**src/rtl/arb_pkg.sv**
```systemverilog
// Shared types, error-bit positions and grant encoding for the round-robin
// arbitration path.
package arb_pkg;

  localparam int N_DEF     = 4;
  localparam int IDX_W     = (N_DEF > 1) ? $clog2(N_DEF) : 1;
  localparam int MAX_N     = 64;
  localparam int MAX_IDX_W = 6;

  localparam int ERR_BADGRANT = 0;
  localparam int ERR_OVERFLOW = 1;
  localparam int ERR_ORPHAN   = 2;

  typedef logic [IDX_W-1:0] idx_t;

  // Lowest set bit wins, so a malformed grant still maps to one requester.
  function automatic logic [MAX_IDX_W-1:0] onehot2bin(input logic [MAX_N-1:0] vec);
    logic [MAX_IDX_W-1:0] idx;
    idx = '0;
    for (int i = MAX_N - 1; i >= 0; i--) begin
      if (vec[i]) idx = i[MAX_IDX_W-1:0];
    end
    return idx;
  endfunction

endpackage

```
**src/rtl/rr_tag_fifo.sv**
```systemverilog
// Tag FIFO recording which requester owns each in-flight request, in
// acceptance order.
module rr_tag_fifo #(
  parameter int W     = 2,
  parameter int DEPTH = 16
) (
  input  logic                     clk,
  input  logic                     rst_n,
  input  logic                     push,
  input  logic [W-1:0]             din,
  input  logic                     pop,
  output logic                     full,
  output logic                     empty,
  output logic [$clog2(DEPTH):0]   count,
  output logic [W-1:0]             head
);
  localparam int AW = $clog2(DEPTH);

  logic [AW:0]  wr_ptr_reg;
  logic [AW:0]  rd_ptr_reg;
  logic [AW:0]  count_reg;
  logic         do_push;
  logic         do_pop;
  logic [W-1:0] mem [DEPTH];

  // Wrap bit distinguishes full from empty when the address bits match.
  assign full    = (wr_ptr_reg[AW] != rd_ptr_reg[AW]) &&
                   (wr_ptr_reg[AW-1:0] == rd_ptr_reg[AW-1:0]);
  assign empty   = (wr_ptr_reg == rd_ptr_reg);
  assign head    = mem[rd_ptr_reg[AW-1:0]];
  assign count   = count_reg;
  assign do_push = push && !full;
  assign do_pop  = pop && !empty;

  always_ff @(posedge clk or negedge rst_n) begin
    if (!rst_n) begin
      wr_ptr_reg <= '0;
      rd_ptr_reg <= '0;
      count_reg  <= '0;
    end else begin
      if (do_push) wr_ptr_reg <= wr_ptr_reg + (AW+1)'(1);
      if (do_pop)  rd_ptr_reg <= rd_ptr_reg + (AW+1)'(1);
      case ({do_push, do_pop})
        2'b10:   count_reg <= count_reg + (AW+1)'(1);
        2'b01:   count_reg <= count_reg - (AW+1)'(1);
        default: count_reg <= count_reg;
      endcase
    end
  end

  always_ff @(posedge clk) begin
    if (do_push) mem[wr_ptr_reg[AW-1:0]] <= din;
  end

endmodule

```
**src/rtl/rr_resp_router.sv**
```systemverilog
// Steers in-order shared-port responses back to the requester whose grant
// was logged when the request was accepted.
module rr_resp_router
  import arb_pkg::*;
#(
  parameter int N      = 4,
  parameter int DATA_W = 512,
  parameter int DEPTH  = 16
) (
  input  logic                     clk,
  input  logic                     rst_n,
  input  logic [N-1:0]             grant,
  input  logic                     req_fire,
  output logic                     tag_full,
  output logic [$clog2(DEPTH):0]   outstanding,
  input  logic                     resp_valid,
  input  logic [DATA_W-1:0]        resp_data,
  output logic                     resp_ready,
  output logic [N-1:0]             out_valid,
  output logic [DATA_W-1:0]        out_data,
  input  logic [N-1:0]             out_ready,
  output logic [2:0]               err_flags
);
  localparam int TAG_W = (N > 1) ? $clog2(N) : 1;

  logic [MAX_N-1:0]  grant_ext;
  logic [TAG_W-1:0]  grant_tag;
  logic [TAG_W-1:0]  head_tag;
  logic [TAG_W-1:0]  held_tag_reg;
  logic              fifo_full;
  logic              fifo_empty;
  logic              push;
  logic              pop;
  logic              drain;
  logic              held_reg;
  logic              held_next;
  logic [DATA_W-1:0] out_data_reg;
  logic [2:0]        err_reg;
  logic [2:0]        err_next;

  always_comb begin
    grant_ext        = '0;
    grant_ext[N-1:0] = grant;
  end

  assign grant_tag = TAG_W'(onehot2bin(grant_ext));

  rr_tag_fifo #(
    .W     (TAG_W),
    .DEPTH (DEPTH)
  ) u_tag_fifo (
    .clk   (clk),
    .rst_n (rst_n),
    .push  (push),
    .din   (grant_tag),
    .pop   (pop),
    .full  (fifo_full),
    .empty (fifo_empty),
    .count (outstanding),
    .head  (head_tag)
  );

  // Full is judged on the pre-pop state, so a push in a full cycle is lost.
  assign tag_full   = fifo_full;
  assign push       = req_fire && !fifo_full;
  assign drain      = held_reg && out_ready[held_tag_reg];
  assign resp_ready = !fifo_empty && (!held_reg || out_ready[held_tag_reg]);
  assign pop        = resp_valid && resp_ready;

  always_comb begin
    held_next = held_reg;
    if (pop)        held_next = 1'b1;
    else if (drain) held_next = 1'b0;
  end

  always_comb begin
    err_next = err_reg;
    if (resp_valid && fifo_empty)       err_next[ERR_ORPHAN]   = 1'b1;
    if (req_fire && fifo_full)          err_next[ERR_OVERFLOW] = 1'b1;
    if (req_fire && !$onehot(grant))    err_next[ERR_BADGRANT] = 1'b1;
  end

  always_ff @(posedge clk or negedge rst_n) begin
    if (!rst_n) begin
      held_reg     <= 1'b0;
      held_tag_reg <= '0;
      out_data_reg <= '0;
      err_reg      <= '0;
    end else begin
      held_reg <= held_next;
      err_reg  <= err_next;
      if (pop) begin
        held_tag_reg <= head_tag;
        out_data_reg <= resp_data;
      end
    end
  end

  for (genvar gi = 0; gi < N; gi++) begin : g_valid
    assign out_valid[gi] = held_reg && (held_tag_reg == TAG_W'(gi));
  end

  assign out_data  = out_data_reg;
  assign err_flags = err_reg;

endmodule

```
**config.mk**
```make
export PLATFORM = asap7
export DESIGN_NAME = rr_resp_router
export DESIGN_NICKNAME = d
export VERILOG_FILES = /design/src/rtl/arb_pkg.sv /design/src/rtl/rr_tag_fifo.sv /design/src/rtl/rr_resp_router.sv
export SDC_FILE = /design/constraint.sdc
export NUM_CORES = 1
export LEC_CHECK = 0
export BUFFER_PORTS_ARGS = -buffer_cell BUFx2_ASAP7_75t_R
export CAP_MARGIN = 40
export CORE_AREA = 1 1 34.5 34.7
export CORNER = WC
export CTS_CLUSTER_DIAMETER = 40
export DETAILED_ROUTE_END_ITERATION = 8
export DIE_AREA = 0 0 35.5 35.7
export GPL_ROUTABILITY_DRIVEN = 1
export GPL_TIMING_DRIVEN = 0
export PLACE_DENSITY = 0.62
export SLEW_MARGIN = 20
export SYNTH_ARGS = -nofsm -noshare
export SYNTH_HDL_FRONTEND = slang
export SYNTH_HIERARCHICAL = 1
export SYNTH_MINIMUM_KEEP_SIZE = 0
export SYNTH_SLANG_ARGS = --single-unit
```
**constraint.sdc**
```tcl
# times in ps, capacitances in fF
create_clock -name clk -period 1298 [get_ports clk]
set_input_delay 64.9 -clock clk [delete_from_list [all_inputs] [get_ports clk]]
set_output_delay 64.9 -clock clk [all_outputs]
set_load 0.5 [all_outputs]
```
# --- Word level (Yosys, flattened, before mapping) ---
# Memories as Yosys holds them, arrays and structs flattened. A register that Yosys moved wholly into a read port is not among the register bits.
# Index checks and enable logic that the tools add are counted.
totals:
  register_bits: 531
  latch_bits: 0
  ram_bits: 32
  mem_bits_ro: 0
  in_bits: 524
  output_inout_bits: 526
  wordCells: 60
  memories: 1
mem_list:
  columns: ["name", "depth", "word_bits", "read_ports", "rd_clocked_by_memory_dff", "wr", "line", "source"]
  rows:
  - ["u_tag_fifo.mem", 16, 2, 1, 1, 1, "rr_tag_fifo.sv:24", "logic [W-1:0] mem [DEPTH];"]
classes:
  add_sub_neg: 7
  n_mul: 0
  div_mod_pow: 0
  magnitude_cmp: 1
  n_eq_ne: 9
  shifts: 0
  n_mux: 11
  bitwise_logic: 0
  n_reduce_logical: 23
ops:
  columns: ["cell", "count"]
  rows:
  - ["$add A5 B1 Y5 const B", 3]
  - ["$logic_and A1 B1 Y1", 14]
  - ["$pmux W5 S2", 1]
  - ["$mux W2", 4]
  - ["$eq A2 B2 Y1 const B", 3]
  - ["$eq A5 B5 Y1", 1]
  - ["$logic_not A1 Y1", 5]
  - ["$mux W1", 5]
  - ["$sub A5 B1 Y5 const B", 1]
  - ["$add A1 B1 Y2", 2]
  - ["$eq A2 B1 Y1 const B", 2]
  - ["$eq A4 B4 Y1", 1]
  - ["$reduce_bool A2 Y1", 2]
  - ["$add A2 B2 Y3", 1]
  - ["$eq A3 B1 Y1 const B", 1]
  - ["$lt A2 B3 Y1 const B", 1]
  - ["$bmux W1 S2", 1]
  - ["$logic_not A2 Y1", 1]
  - ["$logic_or A1 B1 Y1", 1]
  - ["$ne A1 B1 Y1", 1]

# --- Longest topological paths before layout ---
# Gate-level depths: netlist of the first run.
logic_depth:
  depth_word: 8
  mapped_depth: 18

# --- Cells and area by module ---
# Netlist of the first run, hierarchy kept.
by_module_without_submodules:
  columns: ["mod", "n_inst", "cells_per_inst", "area_each_um2", "seq_area_each_um2"]
  rows:
  - ["rr_resp_router", 1, 2212, 330.879, 196.363]
  - ["rr_tag_fifo", 1, 323, 40.955, 15.017]

# --- Least setup slack after synthesis of the first run ---
# No wires, ideal clock.
synth_path:
  path_kind: "reg-to-reg"
  startpoint: "register u_tag_fifo.wr_ptr_reg[0]"
  endpoint: "register u_tag_fifo.count_reg[3] (netlist: u_tag_fifo/count[3])"
  setup_ps: 39.4
  arrival_time_ps: 818.9
  path_slack_ps: 439.7
  stages_incl_launch_ff: 18
  n_path_buf: 3
  period_less_slack_ps: 858.3
  path_cell_list: "DFFASRHQNx1 > XOR2x1 > OR5x1 > INVx4 > INVx1 > NAND2x1 > AOI221x1 > BUFx6f > BUFx6f > BUFx3 > NAND2x1 > NOR2x1 > FAx1 > INVx1 > FAx1 > NOR2x1 > AO32x1 > XNOR2x1"
synth_via:
  elab_chain_len: 7
  word_cells_on_any_way: 14
  classes_between: "eq/ne: 4; mux: 1; reduce/logical: 9"
synth_lines:
  columns: ["item", "line", "source"]
  rows:
  - ["from (decl)", "rr_tag_fifo.sv:19", "logic [AW:0] wr_ptr_reg;"]
  - ["from (signal assigned)", "rr_tag_fifo.sv:41", "if (do_push) wr_ptr_reg <= wr_ptr_reg + (AW+1)'(1);"]
  - ["$eq A5 B5 Y1 *", "rr_tag_fifo.sv:29", "assign empty = (wr_ptr_reg == rd_ptr_reg);"]
  - ["net fifo_empty", "rr_resp_router.sv:31", "logic fifo_empty;"]
  - ["$logic_not A1 Y1 *", "rr_tag_fifo.sv:33, rr_resp_router.sv:67", null]
  - ["$logic_and A1 B1 Y1", "rr_resp_router.sv:67", "assign resp_ready = !fifo_empty && (!held_reg || out_ready[held_tag_reg]);"]
  - ["$logic_and A1 B1 Y1", "rr_resp_router.sv:68", "assign pop = resp_valid && resp_ready;"]
  - ["$logic_and A1 B1 Y1 *", "rr_tag_fifo.sv:33", "assign do_pop = pop && !empty;"]
  - ["$eq A2 B1 Y1 or $eq A2 B2 Y1 (tied branches)", "rr_tag_fifo.sv:43", "case ({do_push, do_pop})"]
  - ["$pmux W5 S2 or $reduce_bool A2 Y1 (tied branches)", null, null]
  - ["to (signal assigned)", "rr_tag_fifo.sv:44", "2'b10: count_reg <= count_reg + (AW+1)'(1);"]
  - ["to (signal assigned)", "rr_tag_fifo.sv:45", "2'b01: count_reg <= count_reg - (AW+1)'(1);"]
  - ["to (signal assigned)", "rr_tag_fifo.sv:46", "default: count_reg <= count_reg;"]
  - ["to (decl)", "rr_tag_fifo.sv:21", "logic [AW:0] count_reg;"]
# Mark *: on every way through the listed nets, which the timed path passes. The rest lies on a longest branch.
# A chain may end at the register's enable or synchronous reset.

# --- Worst setup path after layout of the first run ---
# Ends and elaborated chain as after synthesis.

==> metrics.md, run 1 <==
| Metric | Value |
|---|---|
| Status | finished, final reports clean |
| Leak Pwr | approximately 5800 nW |
| CP Data Required Time | 1395 ps |
| CP delay by family, top | buffers and inverters |
| CP startpoint kind | flop |
| Fin crit share | 75.0% |
| Largest net degree at the start of global routing | 57 |
| CTS tree | built |
| Fmax | around 1000 MHz |
| Final instance area | a little under 600 um^2 |
| Worst Max-Slew Pin Slew | 136 ps |
| Share of post-route cells with drive strength above 1 | 51.5% |
| Placer Congestion | 0.610 |
| Crit. End Element | flop |
| CP startpoint | u_tag_fifo/wr_ptr_reg[0] |
| Clock Skews | between 10 and 15 ps |
| Cells after DPL | 4436 |
| Min-delay src | resp_data[11] |
| Clock buffer depth | 3 |
| Final WS setup | approximately 320 ps |
| Synth Register Bits | 565 |
| Yosys cell types | 36 |
| Worst Path Arrival | around 1100 ps |
| Core Footprint | 1120 um^2 |
| Max Cap Violations | 0 |
| Most frequent cell after synthesis | INVx1 |
| Rel. slew slack | between 50% and 60% |
| WL final | 12900 um |
| RR Startpoint | u_tag_fifo/wr_ptr_reg[0] |
| Post-CTS Setup Inserts | 0 |
| Pre-CTS setup slack | about 320 ps |
| Max IR drop VDD | about 1300 uV |
| Crit path kind | flop to flop |
| Post-Syn Area per Cell | 0.147 um^2 |
| RSZ-0062 raised after global routing | false |
| Minimum clock period | a little under 1000 ps |
| # IOs | approximately 1.1k |
| Class of the worst hold path | input pin to flop |
| First-pass GRT wire length | approximately 18000 um |
| Ys flop type | DFFASRHQNx1 |
| Die area | about 1300 um^2 |
| Multi-input logic area | about 120 um^2 |
| Sequential fraction of the synthesis area | between 50 and 60% |
| Yosys top cell area share | a little over half |
| Final Hold Fails | 0 |
| Hold buffer count at CTS | between 900 and 1k |
| Die Wd | roughly 36 um |
| Root buf cell | BUFx8 |
| Layout area overhead | 56.1% |
| Clk sinks | roughly 570 |
| CP max FO | 17 |
| Total CTS buffers | 35 |
| Commonest cells in the netlist | INVx1, DFFASRHQNx1, NOR2x1, AO21x2, AO21x1 |
| Final #Nets | 5801 |
| CP bufs+invs | 6 |
| Worst hold slack | between 10 and 15 ps |
| CP max stage cell | DFFASRHQNx1 |
| PD cells | about 4000 nW/um^2 |
| Gr ovfl total | 0 |
| Routed len/inst | roughly 2.3 um |
| Initial DRC count | around 700 |
| Reg clk slew, reported paths | between 20 and 30 ps |
| Final Max Tran Viols | 0 |
| Leading area contributor after synthesis | DFFASRHQNx1 |
| Diode count | 0 |
| Mapped Cells | 2535 |
| Global Route Usage Sum | a little under an eighth |
| 1st-pass router iterations | 4 |
| Crit path cell chain | XOR2x1, OR5x1, INVx4, INVx1, NAND2x1, AOI221x1, BUFx6f, BUFx6f, BUFx3, NAND2x1, NOR2x1, FAx1, INVx1, FAx1, NOR2x1, AO32x1, XNOR2x1 |
| Vias per Instance | between 6 and 7 |
| Area contributors post-synth | DFFASRHQNx1, NOR2x1, AO21x2 |
| Worst-skew pair later-pin latency | 136 ps |
| Port buffer count | about 1.0k |
| Post-DP Area | between 400 and 500 um^2 |
| Initial Util | between 30% and 40% |
| FILL cells | approximately 5.5k |
| Largest register FFs | between 500 and 600 |
| Htree depth | 2 |
| Sequential cell area | 211 um^2 |
| Post-route DRC | 0 |
| Die height | approximately 36 um |
| Post-route insts no fill | 5612 |
| Vias in the first global route | 30.9k |
| Ys async rst share | approximately 94% |
| HPWL Detailed | slightly below 10000 um |
| # setup viols final | 0 |
| Slowest stage delay, CP | about 130 ps |
| # rows | approximately 120 |
| Via Count | roughly 35k |
| Ys Warns | 33 |
| Antenna viol nets, final | 0 |
| Post-Syn Area | approximately 370 um^2 |
worst register-to-register path, delay by kind of cell (launching register included):
kind,cells,stage delay (ps)
buffers and inverters,6,267
adders and majority gates,2,108
AOI/OAI and AO/OA,2,94
xor gates and xnor gates,2,78
and+or+nand+nor,5,258
DFF,1,132
cells by family after synthesis:
logic type               Yosys count  share of synthesized area, %
buffers and inverters            706                          11.2
AND/OR/NAND/NOR                  650                          15.5
AO/OA/AOI/OAI                    588                          15.3
flip-flops                       565                          56.8
XOR/XNOR                          22                         0.976
adder cells (fa/ha/maj)            2                         0.110
other                              2                        0.0235
layer usage:
metal | routed length, um | GRT usage (%) | vias to the layer above
M1 | - | - | 12600
M2 | 4110 | 24.3 | 18300
M3 | 6130 | 23.9 | 2849
M4 | 1760 | 4.74 | 783
M5 | 956 | 4.44 | 2
M6 | 0 | 0 | 0
M7 | 0 | 0 | -
cell usage in the layout, fill, tap and decap left out, drive strengths merged, types with 3 or more instances in the layout:
cell type and n:
AND3 15, AOI21 4, AND2 12, AND4 36, BUF 2355, DFFASRHQN 533
DFFHQN 32, OR5 3, OR3 24, INV 586, AO21 554, OR2 3
TIEHI 533, XOR2 7, OA21 6, NOR2 521, OR4 9, XNOR2 15
NAND2 27, OA211 19
power breakdown:
group	total [mW]	leakage [nW]	internal [mW]	switching, mW
combinational	1.18	4190	0.637	0.540
sequential	0.850	1340	0.702	0.147
clock	0.320	300	0.171	0.149
total	2.35	5830	1.51	0.835
layout make-up:
| class | count | area share [%] |
|---|---|---|
| flip-flops and latches | 565 | 36.4 |
| repair buffers | 2172 | 27.9 |
| tie cells | 533 | 4.02 |
| inverters | 573 | 4.33 |
| clock inverters | 13 | 0.181 |
| multi-input cells | 1262 | 20.4 |
| plain buffers | 133 | 2.88 |
| well taps | 311 | 1.56 |
| clock buffers | 50 | 2.29 |
worst paths after layout:
| check | endpoint | slack (ps) | cells past startpoint |
|---|---|---|---|
| max in group asynchronous | out_data[366] | 995 | 7 |
| min in group asynchronous | out_data[242] | 13 | 4 |
| min | out_data[11] | 12 | 4 |
| max reg2reg | u_tag_fifo/count[3] | 324 | 17 |
| max | u_tag_fifo/count[3] | 324 | 17 |
| min reg2reg | u_tag_fifo/count[0] | 86 | 1 |
through the flow:
stage	utilization [%]	TNS, ps	power, mW
6_report	51.9	0	2.35
5_1_grt	51.9	0	2.44
4_1_cts	50.5	0	2.34
3_5_place_dp	43.3	0	1.96
3_3_place_gp	42.9	-277603	1.96
2_1_floorplan	-	0	1.57
Power figures use the tool's default switching activity.
==> run 2: changes to the inputs <==
ABC_AREA = 1   (was not set)
CORE_AREA = 1 1 34.8 35   (was 1 1 34.5 34.7)
DIE_AREA = 0 0 35.8 36   (was 0 0 35.5 35.7)
PLACE_DENSITY = 0.67   (was 0.62)
clock period = 980 ps   (was 1298 ps; I/O delays follow)
==> run 2 against run 1 <==
Compared with the run above:
- clock skew grew 2.5 ps
- first-iteration DRC count grew 21%
- worst hold slack lost 2.7 ps
- sequential share of layout area shrank 5.9 points
- synthesized cell count grew 23%
- die area grew 1.7%
- clock-buffer cell count grew 6
- register-to-register slack lost 260 ps
==> metrics.md, run 2 <==
| Metric | Value |
|---|---|
| Global Route Usage Sum | between 10% and 20% |
| Max Cap Violations | 0 |
| Min-delay src | resp_data[168] |
| Yosys top cell area share | a little under half |
| Clk sinks | around 570 |
| Ys async rst share | 94.3% |
| Rel. slew slack | a little over two fifths |
| HPWL Detailed | about 11000 um |
| Crit. End Element | flop |
| Worst hold slack | between 9 and 10 ps |
| 1st-pass router iterations | 4 |
| Yosys cell types | 36 |
| Htree depth | 2 |
| Largest net degree at the start of global routing | 54 |
| Sequential fraction of the synthesis area | 49.4% |
| Vias per Instance | 6.21 |
| Ys Warns | 33 |
| Leak Pwr | 6910 nW |
| Antenna viol nets, final | 0 |
| # IOs | 1050 |
| RR Startpoint | u_tag_fifo/rd_ptr_reg[2] |
| CP startpoint | u_tag_fifo/rd_ptr_reg[2] |
| Synth Register Bits | about 570 |
| Clock Skews | approximately 15 ps |
| Switching power | about 1.4 mW |
| Final WS setup | approximately 69 ps |
| Layout area overhead | 61.9% |
| Share of post-route cells with drive strength above 1 | 48.7% |
| Post-Syn Area | 428 um^2 |
| Core Footprint | about 1100 um^2 |
| Vias in the first global route | roughly 35k |
| Area contributors post-synth | DFFASRHQNx1, OAI21x1, INVx1 |
| Final #Nets | between 7k and 8k |
| CP Data Required Time | about 1100 ps |
| Final Hold Fails | 0 |
| Diode count | 0 |
| Initial Util | 37.6% |
| Root buf cell | BUFx8 |
| Worst-skew pair later-pin latency | around 140 ps |
| Die area | 1290 um^2 |
| CTS tree | built |
| Fin crit share | approximately 93% |
| RSZ-0062 raised after global routing | false |
| Pint | roughly 2.0 mW |
| Placer Congestion | approximately 0.62 |
| CP max FO | 10 |
| Worst Max-Slew Pin Slew | about 180 ps |
| Reg clk slew, reported paths | 25 ps |
| First-pass GRT wire length | approximately 21000 um |
| Logic pwr share | slightly below 60% |
| Leading area contributor after synthesis | DFFASRHQNx1 |
| Pre-CTS setup slack | ~19 ps |
| TNS Setup | 0 ps |
| Routed len/inst | between 2 and 2.5 um |
| Fmax | 1100 MHz |
| Worst Path Arrival | just over 1000 ps |
| Commonest cells in the netlist | INVx1, OAI21x1, DFFASRHQNx1, BUFx2, NAND2x1 |
| Gr ovfl total | 0 |
| Initial DRC count | between 800 and 900 |
| Final Max Tran Viols | 0 |
| Final core occ | around 60% |
| Die height | approximately 36 um |
| Total CTS buffers | 36 |
| Die Wd | ~36 um |
| Crit path kind | flop to flop |
| # setup viols final | 0 |
| Commonest non-fill, non-tap cell in the layout | BUFx2 |
| Mapped Cells | 3109 |
| Switch share | 40.8% |
| Max IR drop VDD | between 1500 and 2000 uV |
| # rows | between 100 and 150 |
| Post-route DRC | 0 |
| Class of the worst hold path | input pin to flop |
| Minimum clock period | between 900 and 1000 ps |
| PD cells | around 4900 nW/um^2 |
| Share of total power in sequential cells | 29.2% |
| Clock buffer depth | 3 |
| Largest register FFs | about 510 |
| Status | finished, final reports clean |
| CP startpoint kind | flop |
| Most frequent cell after synthesis | INVx1 |
| Post-Syn Area per Cell | 0.138 um^2 |
| Port buffer count | about 1.0k |
| Ys flop type | DFFASRHQNx1 |
| Clock share of power | about an eighth |
| WL final | between 15000 and 20000 um |
| Most frequent cells in the layout | BUFx2, INVx1, OAI21x1 |
| Via Count | 43.1k |
[run 2: changes by cell type after synthesis, sizes merged, moves of 20 or more]
cell and delta:
AND4 -36, AO21 -528, BUF +53, INV +516
NAND2 +22, NOR2 -492, OAI21 +1055, OR3 -20
[run 2: cell type report]
| class | count | area, um^2 |
|---|---|---|
| buffer | 186 | 22.4 |
| clock buffer | 56 | 14.1 |
| clock inverter | 9 | 1.43 |
| fill | 4954 | 446 |
| inverter | 1089 | 47.7 |
| multi-input combinational | 1267 | 146 |
| sequential | 565 | 211 |
| tap | 313 | 9.13 |
| tie | 533 | 23.3 |
| timing repair buffer | 2925 | 217 |
[run 2: worst paths after layout]
check                                 endpoint  slack (ps)  cells past startpoint
max                        u_tag_fifo/count[3]          69                     22
min                              out_data[168]           9                      6
max reg2reg                u_tag_fifo/count[3]          69                     22
min reg2reg                u_tag_fifo/count[1]          84                      1
max in group asynchronous        out_data[455]         499                     11
min in group asynchronous        out_data[243]          33                      6
[run 2: logic make-up after synthesis]
group	count (synthesis)	share of synthesized area, %
other cells	2	0.0204
fa+ha+maj	3	0.126
simple gates	132	3.19
compound gates	1112	30.1
xor+xnor	20	0.753
flops	565	49.4
buf+inv	1275	16.4
[run 2: what timing repair did]
item                                   4_1_cts  5_1_grt
endpoints found under the hold margin      659      262
setup buffers                                0        1
setup endpoints to repair                    0        1
hold buffers                              1019      844
[run 2: metal layers]
| metal | routed length (um) | part of all wire, % | GRT usage (%) |
|---|---|---|---|
| M3 | 7550 | 48 | 25.5 |
| M5 | 1020 | 6.5 | 5.12 |
| M4 | 2710 | 17 | 7.40 |
| M7 | 11 | 0.070 | 0 |
| M2 | 4390 | 28 | 26.3 |
| M6 | 2 | 0.013 | 0 |
[run 2: power groups by stage]
| stage | Combinational [mW] | Sequential (mW) | Clock, mW |
|---|---|---|---|
| 6_report | 1.99 | 1.00 | 0.443 |
| 5_1_grt | 2.07 | 1.01 | 0.462 |
| 4_1_cts | 1.87 | 0.997 | 0.445 |
| 3_5_place_dp | 1.69 | 1.01 | 0 |
| 3_3_place_gp | 1.67 | 1.02 | 0 |
| 2_1_floorplan | 1.16 | 1.00 | 0 |
[run 2: through the flow]
stage / instance area (um^2) / instances / total power [mW]
2_1_floorplan: 451 / 3640 / 2.16
3_3_place_gp: 537 / 5002 / 2.69
3_5_place_dp: 541 / 5012 / 2.70
4_1_cts: 631 / 6096 / 3.31
5_1_grt: 693 / 6943 / 3.55
6_report: 693 / 6943 / 3.43
[run 2: critical path, stage by stage, from the launching register on]
cell	delay, ps
DFFASRHQNx1	86
BUFx3	48
XOR2x2	58
NOR2x1	22
NAND2x2	33
NOR2x1	34
AOI21x1	38
NAND2x2	21
BUFx6f	42
BUFx2	65
INVx1	37
INVx1	22
AOI21x1	32
NAND2x2	34
INVx1	47
FAx1	45
INVx1	35
FAx1	35
XOR2x2	63
INVx1	15
NOR2x1	19
NOR2x1	22
OAI21x1	14
==> run 3: changes to the inputs <==
CORE_AREA = not set   (was 1 1 34.8 35)
CORE_UTILIZATION = 30   (was not set)
DIE_AREA = not set   (was 0 0 35.8 36)
HOLD_SLACK_MARGIN = 10.0   (was not set)
PLACE_DENSITY = 0.57   (was 0.67)
==> run 3 against run 2 <==
Compared with the run above:
- cell count grew 3.2%
- utilization shrank 11 points
- largest power group unchanged
- sequential power is essentially flat
- final area grew 2.2%
- total power grew 2.9%
- via count shrank 1.7%
- maximum frequency grew 2.5%
==> metrics.md, run 3 (synthesis results as in run 2) <==
| Metric | Value |
|---|---|
| Status | finished, final reports clean |
| Fmax | 1120 MHz |
| Die height | roughly 40 um |
| Final Hold Fails | 0 |
| Worst-skew pair later-pin latency | approximately 140 ps |
| Worst Max-Slew Pin Slew | approximately 190 ps |
| Most common cell on crit path | INVx1 |
| Hold depth | 6 |
| CTS tree | built |
| Core Footprint | around 1400 um^2 |
| Clock buffer depth | 3 |
| Initial DRC count | 676 |
| CP Data Required Time | 1087 ps |
| WL final | 15700 um |
| CP max FO | 19 |
| Max Cap Violations | 0 |
| Htree depth | 2 |
| TNS Setup | 0 ps |
| Worst hold slack | 18.3 ps |
| Clock Skews | 16.8 ps |
| CP startpoint kind | flop |
| Gr ovfl total | 0 |
| # rows | between 100 and 150 |
| HPWL Detailed | around 12000 um |
| Vias per Instance | ~6 |
| Vias in the first global route | between 30k and 40k |
| Placer Congestion | about 0.61 |
| First-pass GRT wire length | approximately 21000 um |
| Minimum clock period | 889 ps |
| Largest register FFs | a little over 500 |
| Crit path cell chain | BUFx3, XOR2x2, NOR2x1, NAND2x2, NOR2x1, AOI21x1, NAND2x2, BUFx6f, INVx1, INVx1, AOI21x1, NAND2x2, INVx1, FAx1, INVx1, FAx1, XOR2x2, INVx1, NOR2x1, NOR2x1, OAI21x1 |
| Fin crit share | ~90% |
| Final Max Tran Viols | 0 |
| Reg2reg path depth | 21 |
| Global Route Usage Sum | between 10% and 20% |
| Slowest stage delay, CP | 85 ps |
| 1st-pass router iterations | 4 |
| PD cells | ~5000 nW/um^2 |
| Port buffer count | ~1.0k |
| Die area | between 1500 and 2000 um^2 |
| # IOs | roughly 1.1k |
| Diode count | 0 |
| # setup viols final | 0 |
| Post-route DRC | 0 |
| Die Wd | between 30 and 40 um |
| Class of the worst hold path | input pin to flop |
| Worst Path Arrival | around 1000 ps |
| Total CTS buffers | 37 |
| Root buf cell | BUFx8 |
| Rel. slew slack | 41.5% |
| CP max stage cell | DFFASRHQNx1 |
| Clk sinks | 565 |
| Final #Nets | roughly 7.3k |
| Commonest non-fill, non-tap cell in the layout | BUFx2 |
| Leak Pwr | just over 7000 nW |
| Largest net degree at the start of global routing | 56 |
| Crit. End Element | flop |
| Routed len/inst | ~2.2 um |
| Via Count | between 40k and 50k |
| Most frequent cells in the layout | BUFx2, INVx1, OAI21x1 |
| Layout area overhead | 65.4% |
| Initial Util | between 30 and 40% |
| Crit path kind | flop to flop |
| Antenna viol nets, final | 0 |
| FILL cells | 7321 |
| RSZ-0062 raised after global routing | false |
| Reg clk slew, reported paths | about 23 ps |
| Max IR drop VDD | approximately 2800 uV |
| Share of post-route cells with drive strength above 1 | approximately half |
run 3: changes by cell type in the layout (fill, tap and decap cells not counted), moves of 2 or more:
cell    delta
BUFx10     -3
BUFx2    +190
BUFx6f     -2
BUFx8      +3
run 3: where the power goes:
group / switching, mW / internal [mW]
clock: 0.209 / 0.244
combinational: 1.13 / 0.945
sequential: 0.0742 / 0.921
run 3: layout make-up:
class	count	area, um^2	area share, %
inverter	1089	47.7	6.74
timing repair buffer	3111	231	32.6
sequential	565	211	29.9
clock buffer	60	14.4	2.04
buffer	185	22.3	3.15
tap	348	10.1	1.43
tie	533	23.3	3.29
clock inverter	8	1.63	0.231
multi-input combinational	1267	146	20.7
run 3: path summary, 6_finish.rpt:
path | from | endpoint | slack, ps
max | u_tag_fifo/rd_ptr_reg[2] | u_tag_fifo/count[3] | 91
max reg2reg | u_tag_fifo/rd_ptr_reg[2] | u_tag_fifo/count[3] | 91
min | resp_data[388] | out_data[388] | 18
min in group asynchronous | rst_n | out_data[219] | 31
min reg2reg | u_tag_fifo/count[1] | u_tag_fifo/count[1] | 83
max in group asynchronous | rst_n | out_data[82] | 532
run 3: metal layers:
metal	global-route usage [%]	vias to the layer above	wire length (um)
M4	6.76	772	2430
M1	-	16100	-
M3	21.1	2862	7300
M6	0.0894	4	13
M5	4.63	8	1060
M7	0	-	0
M2	22.6	22700	4940
run 3: per-stage QoR:
stage	instance area [um^2]	setup slack (ps)	cells	total power, mW	util (%)
floorplan	451	109	3640	2.16	-
detailed placement	542	7.20	5047	2.72	38.3
global route	708	50.6	7166	3.67	50.1
global placement	538	-964	5037	2.72	38.0
finish	708	90.9	7166	3.53	50.1
CTS	633	4.73	6140	3.35	44.8
run 3: repair_timing:
item,in CTS,in global routing
hold buffers,1025,1027
setup endpoints to repair,0,1
setup buffers,0,0
endpoints found under the hold margin,655,261
run 3: critical path, delay by kind of cell, from the launching register on:
family                     cells  cell delay, ps
AOI/OAI and AO/OA              3             110
xor gates and xnor gates       2             119
adders and majority gates      2              79
buffers and inverters          7             254
DFF                            1              85
and+or+nand+nor                7             199
